File: src/rtl/cim_share_arbiter.sv
// Round-robin arbiter letting NUM_REQ layer controllers time-share one CIM tile array.
// Latency: grant is registered 1 cycle after a request is seen in IDLE; CIM controls are muxed combinationally.
// Backpressure: the owner holds the array from grant until its start completes (ready low then high) or it drops i_req.
//
// Ports:
//   clk, rst              - clock, asynchronous active-low reset
//   i_req/o_gnt/o_owner   - per-requester level requests, one-hot-or-zero registered grant, owner index
//   i_req_we/start/addr/data - per-requester CIM controls (packed, requester k at slice k)
//   o_req_cim_ready       - i_cim_ready forwarded to the owner only
//   i_cim_ready, o_cim_*  - CIM tile array handshake and muxed controls
//   o_busy                - high whenever the arbiter is not idle
module cim_share_arbiter #(
  parameter  int NUM_REQ    = 4,
  parameter  int ADDR_WIDTH = 4,
  parameter  int DATA_WIDTH = 16,
  localparam int OWN_W      = (NUM_REQ > 1) ? $clog2(NUM_REQ) : 1
) (
  input  logic                          clk,
  input  logic                          rst,
  input  logic [NUM_REQ-1:0]            i_req,
  output logic [NUM_REQ-1:0]            o_gnt,
  input  logic [NUM_REQ-1:0]            i_req_we,
  input  logic [NUM_REQ-1:0]            i_req_start,
  input  logic [NUM_REQ*ADDR_WIDTH-1:0] i_req_addr,
  input  logic [NUM_REQ*DATA_WIDTH-1:0] i_req_data,
  output logic [NUM_REQ-1:0]            o_req_cim_ready,
  input  logic                          i_cim_ready,
  output logic                          o_cim_we,
  output logic                          o_cim_start,
  output logic [ADDR_WIDTH-1:0]         o_cim_rd_addr,
  output logic [DATA_WIDTH-1:0]         o_cim_data,
  output logic                          o_busy,
  output logic [OWN_W-1:0]              o_owner
);

  typedef enum logic [1:0] {
    IDLE      = 2'd0,
    GRANT     = 2'd1,
    WAIT_BUSY = 2'd2,
    WAIT_DONE = 2'd3
  } state_t;

  state_t               state_q, state_d;
  logic [NUM_REQ-1:0]   gnt_q, gnt_d;
  logic [OWN_W-1:0]     owner_q, owner_d;
  logic [OWN_W-1:0]     ptr_q, ptr_d;

  // Round-robin search result
  logic                 sel_found;
  logic [OWN_W-1:0]     sel_idx;
  logic [OWN_W:0]       cand;

  // Pointer value used on release: owner + 1, wrapped
  logic [OWN_W:0]       inc;
  logic [OWN_W-1:0]     nxt_ptr;

  // Owner's view of the request bus (all zero when nothing is granted)
  logic                  own_req;
  logic                  own_we;
  logic                  own_start;
  logic [ADDR_WIDTH-1:0] own_addr;
  logic [DATA_WIDTH-1:0] own_data;

  logic                  release_own;

  // Scan from ptr upwards; ptr and i are both below NUM_REQ, so one
  // conditional subtraction is enough to wrap.
  always_comb begin
    sel_found = 1'b0;
    sel_idx   = '0;
    cand      = '0;
    for (int i = 0; i < NUM_REQ; i++) begin
      cand = {1'b0, ptr_q} + (OWN_W+1)'(i);
      if (cand >= (OWN_W+1)'(NUM_REQ)) begin
        cand = cand - (OWN_W+1)'(NUM_REQ);
      end
      if (!sel_found && i_req[cand[OWN_W-1:0]]) begin
        sel_found = 1'b1;
        sel_idx   = cand[OWN_W-1:0];
      end
    end
  end

  always_comb begin
    inc = {1'b0, owner_q} + (OWN_W+1)'(1);
    if (inc >= (OWN_W+1)'(NUM_REQ)) begin
      inc = '0;
    end
    nxt_ptr = inc[OWN_W-1:0];
  end

  // One-hot grant makes an OR-style mux safe: at most one slice is picked.
  always_comb begin
    own_req   = 1'b0;
    own_we    = 1'b0;
    own_start = 1'b0;
    own_addr  = '0;
    own_data  = '0;
    for (int k = 0; k < NUM_REQ; k++) begin
      if (gnt_q[k]) begin
        own_req   = i_req[k];
        own_we    = i_req_we[k];
        own_start = i_req_start[k];
        own_addr  = i_req_addr[k*ADDR_WIDTH +: ADDR_WIDTH];
        own_data  = i_req_data[k*DATA_WIDTH +: DATA_WIDTH];
      end
    end
  end

  always_comb begin
    state_d     = state_q;
    gnt_d       = gnt_q;
    owner_d     = owner_q;
    ptr_d       = ptr_q;
    release_own = 1'b0;
    case (state_q)
      IDLE: begin
        if (i_cim_ready && sel_found) begin
          gnt_d   = NUM_REQ'(1) << sel_idx;
          owner_d = sel_idx;
          state_d = GRANT;
        end
      end
      GRANT: begin
        // Start takes priority over a simultaneous request drop.
        if (own_start) begin
          state_d = WAIT_BUSY;
        end else if (!own_req) begin
          release_own = 1'b1;
        end
      end
      WAIT_BUSY: begin
        if (!i_cim_ready) begin
          state_d = WAIT_DONE;
        end
      end
      WAIT_DONE: begin
        if (i_cim_ready) begin
          release_own = 1'b1;
        end
      end
      default: begin
        state_d = IDLE;
        gnt_d   = '0;
        owner_d = '0;
      end
    endcase
    // Releasing always passes through IDLE, so grants are never back-to-back.
    if (release_own) begin
      state_d = IDLE;
      gnt_d   = '0;
      owner_d = '0;
      ptr_d   = nxt_ptr;
    end
  end

  always_ff @(posedge clk or negedge rst) begin
    if (!rst) begin
      state_q <= IDLE;
      gnt_q   <= '0;
      owner_q <= '0;
      ptr_q   <= '0;
    end else begin
      state_q <= state_d;
      gnt_q   <= gnt_d;
      owner_q <= owner_d;
      ptr_q   <= ptr_d;
    end
  end

  assign o_gnt           = gnt_q;
  assign o_owner         = owner_q;
  assign o_busy          = (state_q != IDLE);
  assign o_req_cim_ready = gnt_q & {NUM_REQ{i_cim_ready}};
  // Once a start is accepted the owner can no longer write or restart;
  // address/data stay on the owner for the duration of the operation.
  assign o_cim_we        = (state_q == GRANT) && own_we;
  assign o_cim_start     = (state_q == GRANT) && own_start;
  assign o_cim_rd_addr   = own_addr;
  assign o_cim_data      = own_data;

endmodule

File: config.mk
export PLATFORM = asap7
export DESIGN_NAME = cim_share_arbiter
export DESIGN_NICKNAME = d
export VERILOG_FILES = /design/src/rtl/cim_share_arbiter.sv
export SDC_FILE = /design/constraint.sdc
export NUM_CORES = 1
export LEC_CHECK = 0
export ABC_AREA = 1
export ABC_CLOCK_PERIOD_IN_PS = 445
export BUFFER_PORTS_ARGS = -buffer_cell BUFx2_ASAP7_75t_R
export CAP_MARGIN = 15
export CORE_MARGIN = 2.5
export CORE_UTILIZATION = 48
export CORNER = BC
export DETAILED_ROUTE_END_ITERATION = 8
export PLACE_DENSITY = 0.94
export SLEW_MARGIN = 5
export SYNTH_ARGS = -nofsm -noshare
export SYNTH_HDL_FRONTEND = slang
export SYNTH_SLANG_ARGS = --single-unit
export TNS_END_PERCENT = 1
File: constraint.sdc
# times in ps, capacitances in fF
create_clock -name clk -period 445 [get_ports clk]
set_input_delay 22.25 -clock clk [delete_from_list [all_inputs] [get_ports clk]]
set_output_delay 22.25 -clock clk [all_outputs]
set_load 1 [all_outputs]
==> impl_metrics.json, run 1 <==
{
  "synth_area_per_cell_um2": 0.121,
  "cts_tree": "done",
  "yosys-top-cells-area": "DFFASRHQNx1, AO221x1, OA21x2",
  "drcViolationCount": 0,
  "crit-reg2reg-launch": "o_gnt[2]$_DFFE_PN0P_",
  "r2r-end": "ptr_q[1]$_DFFE_PN0P_",
  "post_layout_nonfiller_instances": 374,
  "dp_slack_ps": 148,
  "cts_setup_buffers": 0,
  "die_w_um": 12.1,
  "drv_cap": 0,
  "io_pins": 128,
  "fin_nets": 421,
  "crit_path_frequent_cell": "OAI21x1",
  "cts.root.buffer_cell": "BUFx2",
  "overflow": 0,
  "ys.warnings.count": 1,
  "yosys.area.top_type": "DFFASRHQNx1",
  "synthCells": 200,
  "grt_usage": 0.0747,
  "cp.required_ps": 461,
  "slowest_delay_ps": 96,
  "hpwlAfterDp_um": 808,
  "worst-path-max-fanout": 25,
  "final_layout_size_suffix_gt1_frac": 0.556,
  "drtIter0Drc": 77,
  "p_leak_nw": 19.7,
  "cpLargestDelayFamily": "compound AO/OA/AOI/OAI gates",
  "area_growth_pct": 41.4,
  "ys_seq_area_frac": 0.157,
  "wl_per_cell_um": 2.49,
  "finalCriticalPeriod_ps": 299,
  "n_antenna_cell": 0,
  "crit_arrival_ps": 315,
  "path_cells": "INVx2 -> AO21x1 -> OAI21x1 -> OAI21x1 -> INVx1 -> AOI21x1 -> NAND2x1 -> OA21x2",
  "initial_core_util": 0.509,
  "outcome": "completed",
  "clockBufferDepth": 2,
  "fin_crit_sh": 0.671,
  "critPathBufInv": 2,
  "cts_made_buffers": 3,
  "io_buffers": 127,
  "die_h_um": 12.1,
  "endpoint_kind": "flop",
  "cts_max_level": 1,
  "worst_slew_pin_slew_ps": 145,
  "rr_worst_depth": 8,
  "gp_congestion": 0.604,
  "grt_pass1_wl_um": 1370,
  "power.total_mw": 0.610,
  "r2r_slack_ps": 146,
  "hold_path.class": "primary input to asynchronous set/reset pin",
  "cts_resized": 0,
  "synth_cell_types": 27,
  "max_clock_freq_mhz": 3350,
  "cts.sinks": 10,
  "via_per_inst": 6.82,
  "grt_max_degree": 27,
  "grt_pass1_vias": 2383,
  "totalWireLength_um": 931,
  "ant_nets": 0,
  "ys_ff_latch": 10,
  "finalWorstSetupSlack_ps": 146,
  "final_common_cell": "BUFx2",
  "rsz0062_at_grt": "no",
  "syn_area_um2": 24.1,
  "rows": 25,
  "maxSlewHeadroom": 0.547,
  "dp_cells": 370,
  "final_core_util": 0.719,
  "final_hold_viol_count": 0,
  "cp.depth": 8,
  "worstSetupStartpointType": "flop",
  "setup_viol": 0,
  "clk_pin_slew_worst_paths_ps": 12,
  "crit_slowest_cell": "DFFASRHQNx1",
  "ir_drop_mv": 3.13,
  "layout_common_cells": "BUFx2, OA21x2, AO221x1",
  "powerDensity_nw_per_um2": 17900,
  "insertion_delay_ps": 29,
  "clock_skew_ps": 1.48,
  "setup_tns_ps": 0,
  "slew_violations": 0,
  "dr_total_vias": 2551,
  "dieArea_um2": 146,
  "synth_top_cell_area_share": 0.157,
  "hold_buffers": 1,
  "core_area_um2": 47.4,
  "worst-setup-path-type": "flop to flop",
  "drt_pass1_iterations": 3
}
==> cell usage after synthesis, drive strengths merged <==
master     count
AOI21          7
NAND3          8
AO21           5
NOR3           1
AND2           6
INV           22
AND3           2
NAND2         16
NOR2          19
OA21          27
AO221         21
XOR2           2
OAI21         15
XNOR2          1
AO22          20
DFFASRHQN     10
TIEHI          1
BUF           17
==> where the power goes <==
group	switching (mW)	total [mW]	internal (mW)
Sequential	0.0428	0.0949	0.0521
Combinational	0.242	0.495	0.253
Clock	0.0104	0.0195	0.00906
Total	0.295	0.610	0.314
==> flip-flops by register name (all words and copies together) (netlist names) <==
signal   cells
state_q      2
o_owner      2
o_gnt        4
ptr_q        2
==> layer usage <==
layer	vias to the layer above	GRT usage	wire length, um
M1	964	-	-
M2	1277	0.140	287
M3	226	0.122	352
M4	84	0.0470	145
M5	0	0.0642	145
M6	0	0	0
M7	-	0	0
==> kinds of logic after synthesis <==
logic type,Yosys count,share of synthesized area
simple gates,52,0.235
other cells,1,0.00181
compound gates,95,0.475
buf+inv,39,0.110
flops,10,0.157
xor+xnor,3,0.0206
==> final cells by class <==
class                      instances  area [um^2]
multi-input combinational        150         17.6
timing repair buffer             129         9.42
inverter                          22         1.15
clock buffer                       3        0.219
tie                               10        0.437
fill                             245         13.3
sequential                        10         3.79
tap                               50         1.46
==> worst max-delay path by stage <==
stage                            to            startpoint  slack (ps)
2_1_floorplan  o_gnt[0]$_DFFE_PN0P_  ptr_q[0]$_DFFE_PN0P_         254
3_3_place_gp   ptr_q[1]$_DFFE_PN0P_  o_gnt[2]$_DFFE_PN0P_         157
3_5_place_dp   ptr_q[1]$_DFFE_PN0P_  o_gnt[2]$_DFFE_PN0P_         148
4_1_cts        ptr_q[1]$_DFFE_PN0P_  o_gnt[2]$_DFFE_PN0P_         147
5_1_grt        ptr_q[1]$_DFFE_PN0P_  o_gnt[2]$_DFFE_PN0P_         138
6_report       ptr_q[1]$_DFFE_PN0P_  o_gnt[2]$_DFFE_PN0P_         146
==> through the flow <==
step	hold WS, ps	area (um^2)
after global placement	27.2	33.8
after global routing	3.88	34.1
after floorplan	5.35	24.5
after detailed placement	27.3	33.8
final	4.17	34.1
after CTS	3.23	34.1
Power figures use the tool's default switching activity.
==> run 2, diff against run 1 <==
--- a/config.mk
+++ b/config.mk
@@ -6,14 +6,14 @@
 export NUM_CORES = 1
 export LEC_CHECK = 0
 export ABC_AREA = 1
-export ABC_CLOCK_PERIOD_IN_PS = 445
+export ABC_CLOCK_PERIOD_IN_PS = 260
 export BUFFER_PORTS_ARGS = -buffer_cell BUFx2_ASAP7_75t_R
 export CAP_MARGIN = 15
 export CORE_MARGIN = 2.5
-export CORE_UTILIZATION = 48
+export CORE_UTILIZATION = 40
 export CORNER = BC
 export DETAILED_ROUTE_END_ITERATION = 8
-export PLACE_DENSITY = 0.94
+export PLACE_DENSITY = 0.84
 export SLEW_MARGIN = 5
 export SYNTH_ARGS = -nofsm -noshare
 export SYNTH_HDL_FRONTEND = slang
==> constraint.sdc (replaced) <==
# times in ps, capacitances in fF
create_clock -name clk -period 260 [get_ports clk]
set_input_delay 13 -clock clk [delete_from_list [all_inputs] [get_ports clk]]
set_output_delay 13 -clock clk [all_outputs]
set_load 1 [all_outputs]
==> run 2 against run 1 <==
Net effect: power up 71%; non-clock buffer count up 7; sequential power up 34%; critical endpoint is now o_cim_we; final cell count up 3.5%; critical path type is now flop to primary output; die area up 12%; global-route usage down 1.1 points; hold slack better by 1.4 ps; first-iteration DRC count down 23%; via count about the same; highest routed layer unchanged.
==> impl_metrics.json, run 2 (synthesis gave the netlist of run 1 again) <==
{
  "final_common_cell": "BUFx2",
  "dr_total_vias": 2553,
  "grt_pass1_vias": 2368,
  "gp_congestion": 0.542,
  "ir_drop_mv": 4.79,
  "cts_tree": "done",
  "m4_length_um": 142,
  "io_buffers": 127,
  "finalCriticalPeriod_ps": 232,
  "area_growth_pct": 44.6,
  "num-fill-cells": 314,
  "cts.root.buffer_cell": "BUFx2",
  "maxSlewHeadroom": 0.752,
  "wl_per_cell_um": 2.37,
  "p_leak_nw": 20.4,
  "post-route-cell-area_um2": 34.9,
  "io_pins": 128,
  "drcViolationCount": 0,
  "endpoint_kind": "primary output",
  "drtIter0Drc": 59,
  "cts.sinks": 10,
  "m3_length_um": 346,
  "overflow": 0,
  "slew_violations": 0,
  "insertion_delay_ps": 29,
  "seq_area_um2": 3.79,
  "grt_max_degree": 24,
  "largest_register_ff_count": 4,
  "totalWireLength_um": 916,
  "clk_pin_slew_worst_paths_ps": 14,
  "fin_nets": 428,
  "hold_path.class": "primary input to asynchronous set/reset pin",
  "die_h_um": 12.8,
  "crit_arrival_ps": 219,
  "dp_cells": 382,
  "wl_m2_um": 297,
  "drv_cap": 0,
  "grt_pass1_wl_um": 1310,
  "worstSetupStartpointType": "flop",
  "initial_core_util": 0.413,
  "core_area_um2": 58.4,
  "max_clock_freq_mhz": 4320,
  "clockBufferDepth": 2,
  "worst_slew_pin_slew_ps": 79.3,
  "post_layout_nonfiller_instances": 387,
  "fin_crit_sh": 0.891,
  "layout_common_cells": "BUFx2, OA21x2, AO221x1",
  "grt_usage": 0.0634,
  "cts_made_buffers": 3,
  "final_layout_size_suffix_gt1_frac": 0.565,
  "cts_max_level": 1,
  "n_antenna_cell": 0,
  "worst-path-max-fanout": 21,
  "drt_pass1_iterations": 3,
  "dieArea_um2": 163,
  "ant_nets": 0,
  "cp.required_ps": 247,
  "clock_skew_ps": 1.61,
  "rows": 28,
  "multi_input_area_um2": 17.6,
  "hpwlAfterDp_um": 797,
  "setup_tns_ps": 0,
  "final_hold_viol_count": 0,
  "powerDensity_nw_per_um2": 29900,
  "setup_viol": 0,
  "placed_area_um2": 34.5,
  "outcome": "completed",
  "worst-setup-path-type": "flop to primary output",
  "die_w_um": 12.8,
  "via_per_inst": 6.60,
  "rsz0062_at_grt": "no"
}
==> run 2: worst max-delay path: stages (launching register included) <==
cell         delay, ps
DFFASRHQNx1         50
INVx2               25
NOR2x1              16
BUFx3               26
AO221x1             27
OA21x2              13
OA21x2              16
BUFx2               14
==> run 2: metal layers <==
| metal | part of all wire | track usage | up-vias |
|---|---|---|---|
| M5 | 0.14 | 0.0510 | 0 |
| M6 | 0 | 0 | 0 |
| M1 | - | - | 979 |
| M3 | 0.38 | 0.102 | 235 |
| M7 | 0 | 0 | - |
| M2 | 0.32 | 0.123 | 1260 |
| M4 | 0.16 | 0.0404 | 79 |
==> run 2: what timing repair did <==
| action | in CTS | in global routing |
|---|---|---|
| setup buffers | 0 | 0 |
| gates resized for setup | 0 | 0 |
| hold buffers | 2 | 0 |
| hold endpoints to repair | 10 | 0 |
==> run 2: cell type report <==
cell class / instances / area share
multi-input combinational: 150 / 0.505
clock buffer: 3 / 0.00627
inverter: 22 / 0.0330
tie: 10 / 0.0125
tap: 56 / 0.0468
sequential: 10 / 0.109
timing repair buffer: 136 / 0.287
==> run 2: worst paths after layout <==
check | end | slack, ps | cells past startpoint | startpoint
max in group asynchronous | ptr_q[1]$_DFFE_PN0P_ | 243 | 3 | rst
min in group clk | state_q[0]$_DFFE_PN0P_ | 8 | 3 | i_cim_ready
min | state_q[1]$_DFFE_PN0P_ | 6 | 3 | rst
max reg2reg | o_owner[0]$_DFFE_PN0P_ | 44 | 6 | o_gnt[3]$_DFFE_PN0P_
min reg2reg | o_owner[0]$_DFFE_PN0P_ | 43 | 1 | o_owner[0]$_DFFE_PN0P_
max | o_cim_we | 28 | 7 | o_gnt[1]$_DFFE_PN0P_
==> run 2: where the power goes <==
group | leakage (nW) | switching, mW | total, mW | internal (mW)
clock network | 0.130 | 0.0191 | 0.0346 | 0.0156
registers | 1.10 | 0.0382 | 0.127 | 0.0890
logic | 19.2 | 0.450 | 0.882 | 0.432
==> run 2: through the flow <==
| stage | total power [mW] | setup slack [ps] | utilization | hold WS [ps] |
|---|---|---|---|---|
| 2_1_floorplan | 0.839 | 69.0 | - | -3.90 |
| 3_3_place_gp | 1.01 | 50.7 | 0.591 | 18.0 |
| 3_5_place_dp | 1.01 | 46.9 | 0.591 | 18.0 |
| 4_1_cts | 1.05 | 28.2 | 0.597 | 5.35 |
| 5_1_grt | 1.09 | 22.3 | 0.597 | 6.56 |
| 6_report | 1.04 | 28.4 | 0.597 | 5.61 |
==> run 3, diff against run 2 <==
--- a/config.mk
+++ b/config.mk
@@ -5,14 +5,14 @@
 export SDC_FILE = /design/constraint.sdc
 export NUM_CORES = 1
 export LEC_CHECK = 0
-export ABC_AREA = 1
 export ABC_CLOCK_PERIOD_IN_PS = 260
 export BUFFER_PORTS_ARGS = -buffer_cell BUFx2_ASAP7_75t_R
 export CAP_MARGIN = 15
 export CORE_MARGIN = 2.5
-export CORE_UTILIZATION = 40
+export CORE_UTILIZATION = 37
 export CORNER = BC
 export DETAILED_ROUTE_END_ITERATION = 8
+export HOLD_SLACK_MARGIN = 3.0
 export PLACE_DENSITY = 0.84
 export SLEW_MARGIN = 5
 export SYNTH_ARGS = -nofsm -noshare
==> run 3 against run 2 <==
Net effect: clock skew is 0.92 ps higher; final area down 14%; sequential share of layout area increased by 1.8 points; global-route usage increased by 0.31 points; flip-flop and latch count unchanged; non-clock buffer count decreased by 4; hold slack worse by 3.4 ps; die area down 8.7%; register-to-register slack better by 14 ps; critical path depth fell by 2; synthesized cell count decreased by 21%.
==> impl_metrics.json, run 3 <==
{
  "largest_register_ff_count": 4,
  "n_antenna_cell": 0,
  "seq_area_um2": 3.79,
  "hold_path.class": "primary input to asynchronous set/reset pin",
  "cts_setup_buffers": 0,
  "grt_pass1_wl_um": 1260,
  "cts.sinks": 10,
  "powerDensity_nw_per_um2": 36200,
  "clk_pin_slew_worst_paths_ps": 17,
  "die_w_um": 12.2,
  "initial_core_util": 0.398,
  "cp.required_ps": 247,
  "worst_slew_pin_slew_ps": 71.2,
  "final_common_cell": "BUFx2",
  "final_layout_size_suffix_gt1_frac": 0.680,
  "insertion_delay_ps": 30,
  "syn_area_um2": 19.1,
  "hpwlAfterDp_um": 757,
  "num-fill-cells": 273,
  "wl_per_cell_um": 2.60,
  "yosys-top-cells-count": "OA211x2, AO221x1, AO21x2, AO21x1",
  "placed_area_um2": 29.4,
  "ys_ff_latch": 10,
  "multi_input_area_um2": 13.5,
  "grt_usage": 0.0664,
  "core_area_um2": 48.1,
  "drt_pass1_iterations": 4,
  "crit_arrival_ps": 231,
  "ys_async_sr_fraction": 1.00,
  "ys_seq_area_frac": 0.198,
  "maxSlewHeadroom": 0.778,
  "drtIter0Drc": 110,
  "setup_tns_ps": 0,
  "dr_total_vias": 2369,
  "dieArea_um2": 149,
  "cts_made_buffers": 3,
  "overflow": 0,
  "yosys-top-cells-area": "DFFASRHQNx1, AO221x1, OA211x2",
  "io_buffers": 127,
  "post-synth-top-count-cell": "OA211x2",
  "fin_nets": 387,
  "crit_slowest_cell": "DFFASRHQNx1",
  "drv_cap": 0,
  "cts.root.buffer_cell": "BUFx2",
  "slowest_delay_ps": 70,
  "worst-path-max-fanout": 24,
  "rows": 25,
  "layout_common_cells": "BUFx2, OA211x2, AO221x1",
  "rr_worst_depth": 5,
  "grt_pass1_vias": 2221,
  "cts_resized": 0,
  "p_leak_nw": 17.0,
  "ant_nets": 0,
  "synth_cell_types": 27,
  "slew_violations": 0,
  "post-route-cell-area_um2": 29.9,
  "ys.warnings.count": 1,
  "cts_tree": "done",
  "io_pins": 128,
  "clock_skew_ps": 2.53,
  "fin_crit_sh": 0.940,
  "gp_congestion": 0.559,
  "final_hold_viol_count": 0,
  "rsz0062_at_grt": "no",
  "die_h_um": 12.2,
  "worst-setup-path-type": "flop to primary output",
  "finalCriticalPeriod_ps": 244,
  "synthCells": 159,
  "endpoint_kind": "primary output",
  "totalWireLength_um": 886,
  "grt_max_degree": 26,
  "via_per_inst": 6.95,
  "ys.flop_type": "DFFASRHQNx1",
  "synth_top_cell_area_share": 0.198,
  "clockBufferDepth": 2,
  "drcViolationCount": 0,
  "outcome": "completed",
  "path_cells": "INVx2 -> AO221x1 -> OA211x2 -> AO21x2 -> BUFx2",
  "worstSetupStartpointType": "flop",
  "area_growth_pct": 56.4,
  "synth_area_per_cell_um2": 0.120,
  "ir_drop_mv": 6.34,
  "yosys.area.top_type": "DFFASRHQNx1",
  "max_clock_freq_mhz": 4090,
  "cts_max_level": 1,
  "setup_viol": 0
}
[run 3: cell count changes in the layout (fill, tap and decap cells not counted), sizes merged, moves of 8 or more]
| cell | change |
|---|---|
| AO21 | +24 |
| AO22 | -20 |
| INV | -8 |
| NAND2 | -8 |
| NAND3 | -8 |
| NOR2 | -17 |
| OA21 | -21 |
| OA211 | +25 |
| OAI21 | -11 |
[run 3: report_power, final]
part | leakage, nW | switching (mW) | internal, mW
Clock | 0.283 | 0.0221 | 0.0327
Combinational | 15.6 | 0.361 | 0.524
Sequential | 1.11 | 0.0483 | 0.0959
Total | 17.0 | 0.432 | 0.652
[run 3: what timing repair did]
| action | CTS | global route |
|---|---|---|
| setup endpoints to repair | 0 | 0 |
| hold buffers | 2 | 0 |
| endpoints found under the hold margin | 10 | 0 |
[run 3: cells by family (layout without fill, tap and decap cells)]
family,after synthesis,in the layout,synth area share
flip-flops,10,10,0.198
XOR/XNOR,1,1,0.00838
buffers and inverters,27,150,0.0944
AND/OR/NAND/NOR,27,27,0.129
other,1,10,0.00228
AO/OA/AOI/OAI,93,93,0.568
[run 3: routing by layer]
metal | GRT usage | vias to the layer above | wire, um
M5 | 0.0467 | 0 | 118
M4 | 0.0484 | 71 | 158
M2 | 0.127 | 1189 | 276
M1 | - | 885 | -
M7 | 0 | - | 0
M6 | 0 | 0 | 0
M3 | 0.109 | 224 | 331
[run 3: layout make-up]
| type | count | area share |
|---|---|---|
| timing repair buffer | 132 | 0.323 |
| tie | 10 | 0.0146 |
| tap | 50 | 0.0487 |
| multi-input combinational | 121 | 0.451 |
| inverter | 14 | 0.0229 |
| sequential | 10 | 0.127 |
| clock buffer | 4 | 0.0132 |
[run 3: metrics by stage]
step                      power (mW)  hold slack (ps)  setup WS (ps)  utilization  cells
after floorplan                0.815            -3.90           91.5            -    168
after global placement          1.03             17.7           52.1        0.611    335
after detailed placement        1.03             17.7           51.0        0.611    335
after global routing            1.13             4.90           9.49        0.622    341
after CTS                       1.09             4.78           17.6        0.622    341
final                           1.08             2.16           15.5        0.622    341
[run 3: worst max-delay path: cells and delay by family, from the launching register on]
family	cells	cell delay (ps)
flops	1	70
buf+inv	2	54
compound gates	3	74
[run 3: final timing paths]
check	from	endpoint	slack (ps)
min in group clk	i_cim_ready	state_q[0]$_DFFE_PN0P_	15
worst min-delay path	rst	o_owner[1]$_DFFE_PN0P_	2
worst max-delay path	o_gnt[2]$_DFFE_PN0P_	o_cim_data[4]	16
worst max register to register	o_gnt[1]$_DFFE_PN0P_	ptr_q[0]$_DFFE_PN0P_	58
worst min register to register	o_gnt[0]$_DFFE_PN0P_	o_gnt[0]$_DFFE_PN0P_	43
max in group asynchronous	rst	state_q[0]$_DFFE_PN0P_	245
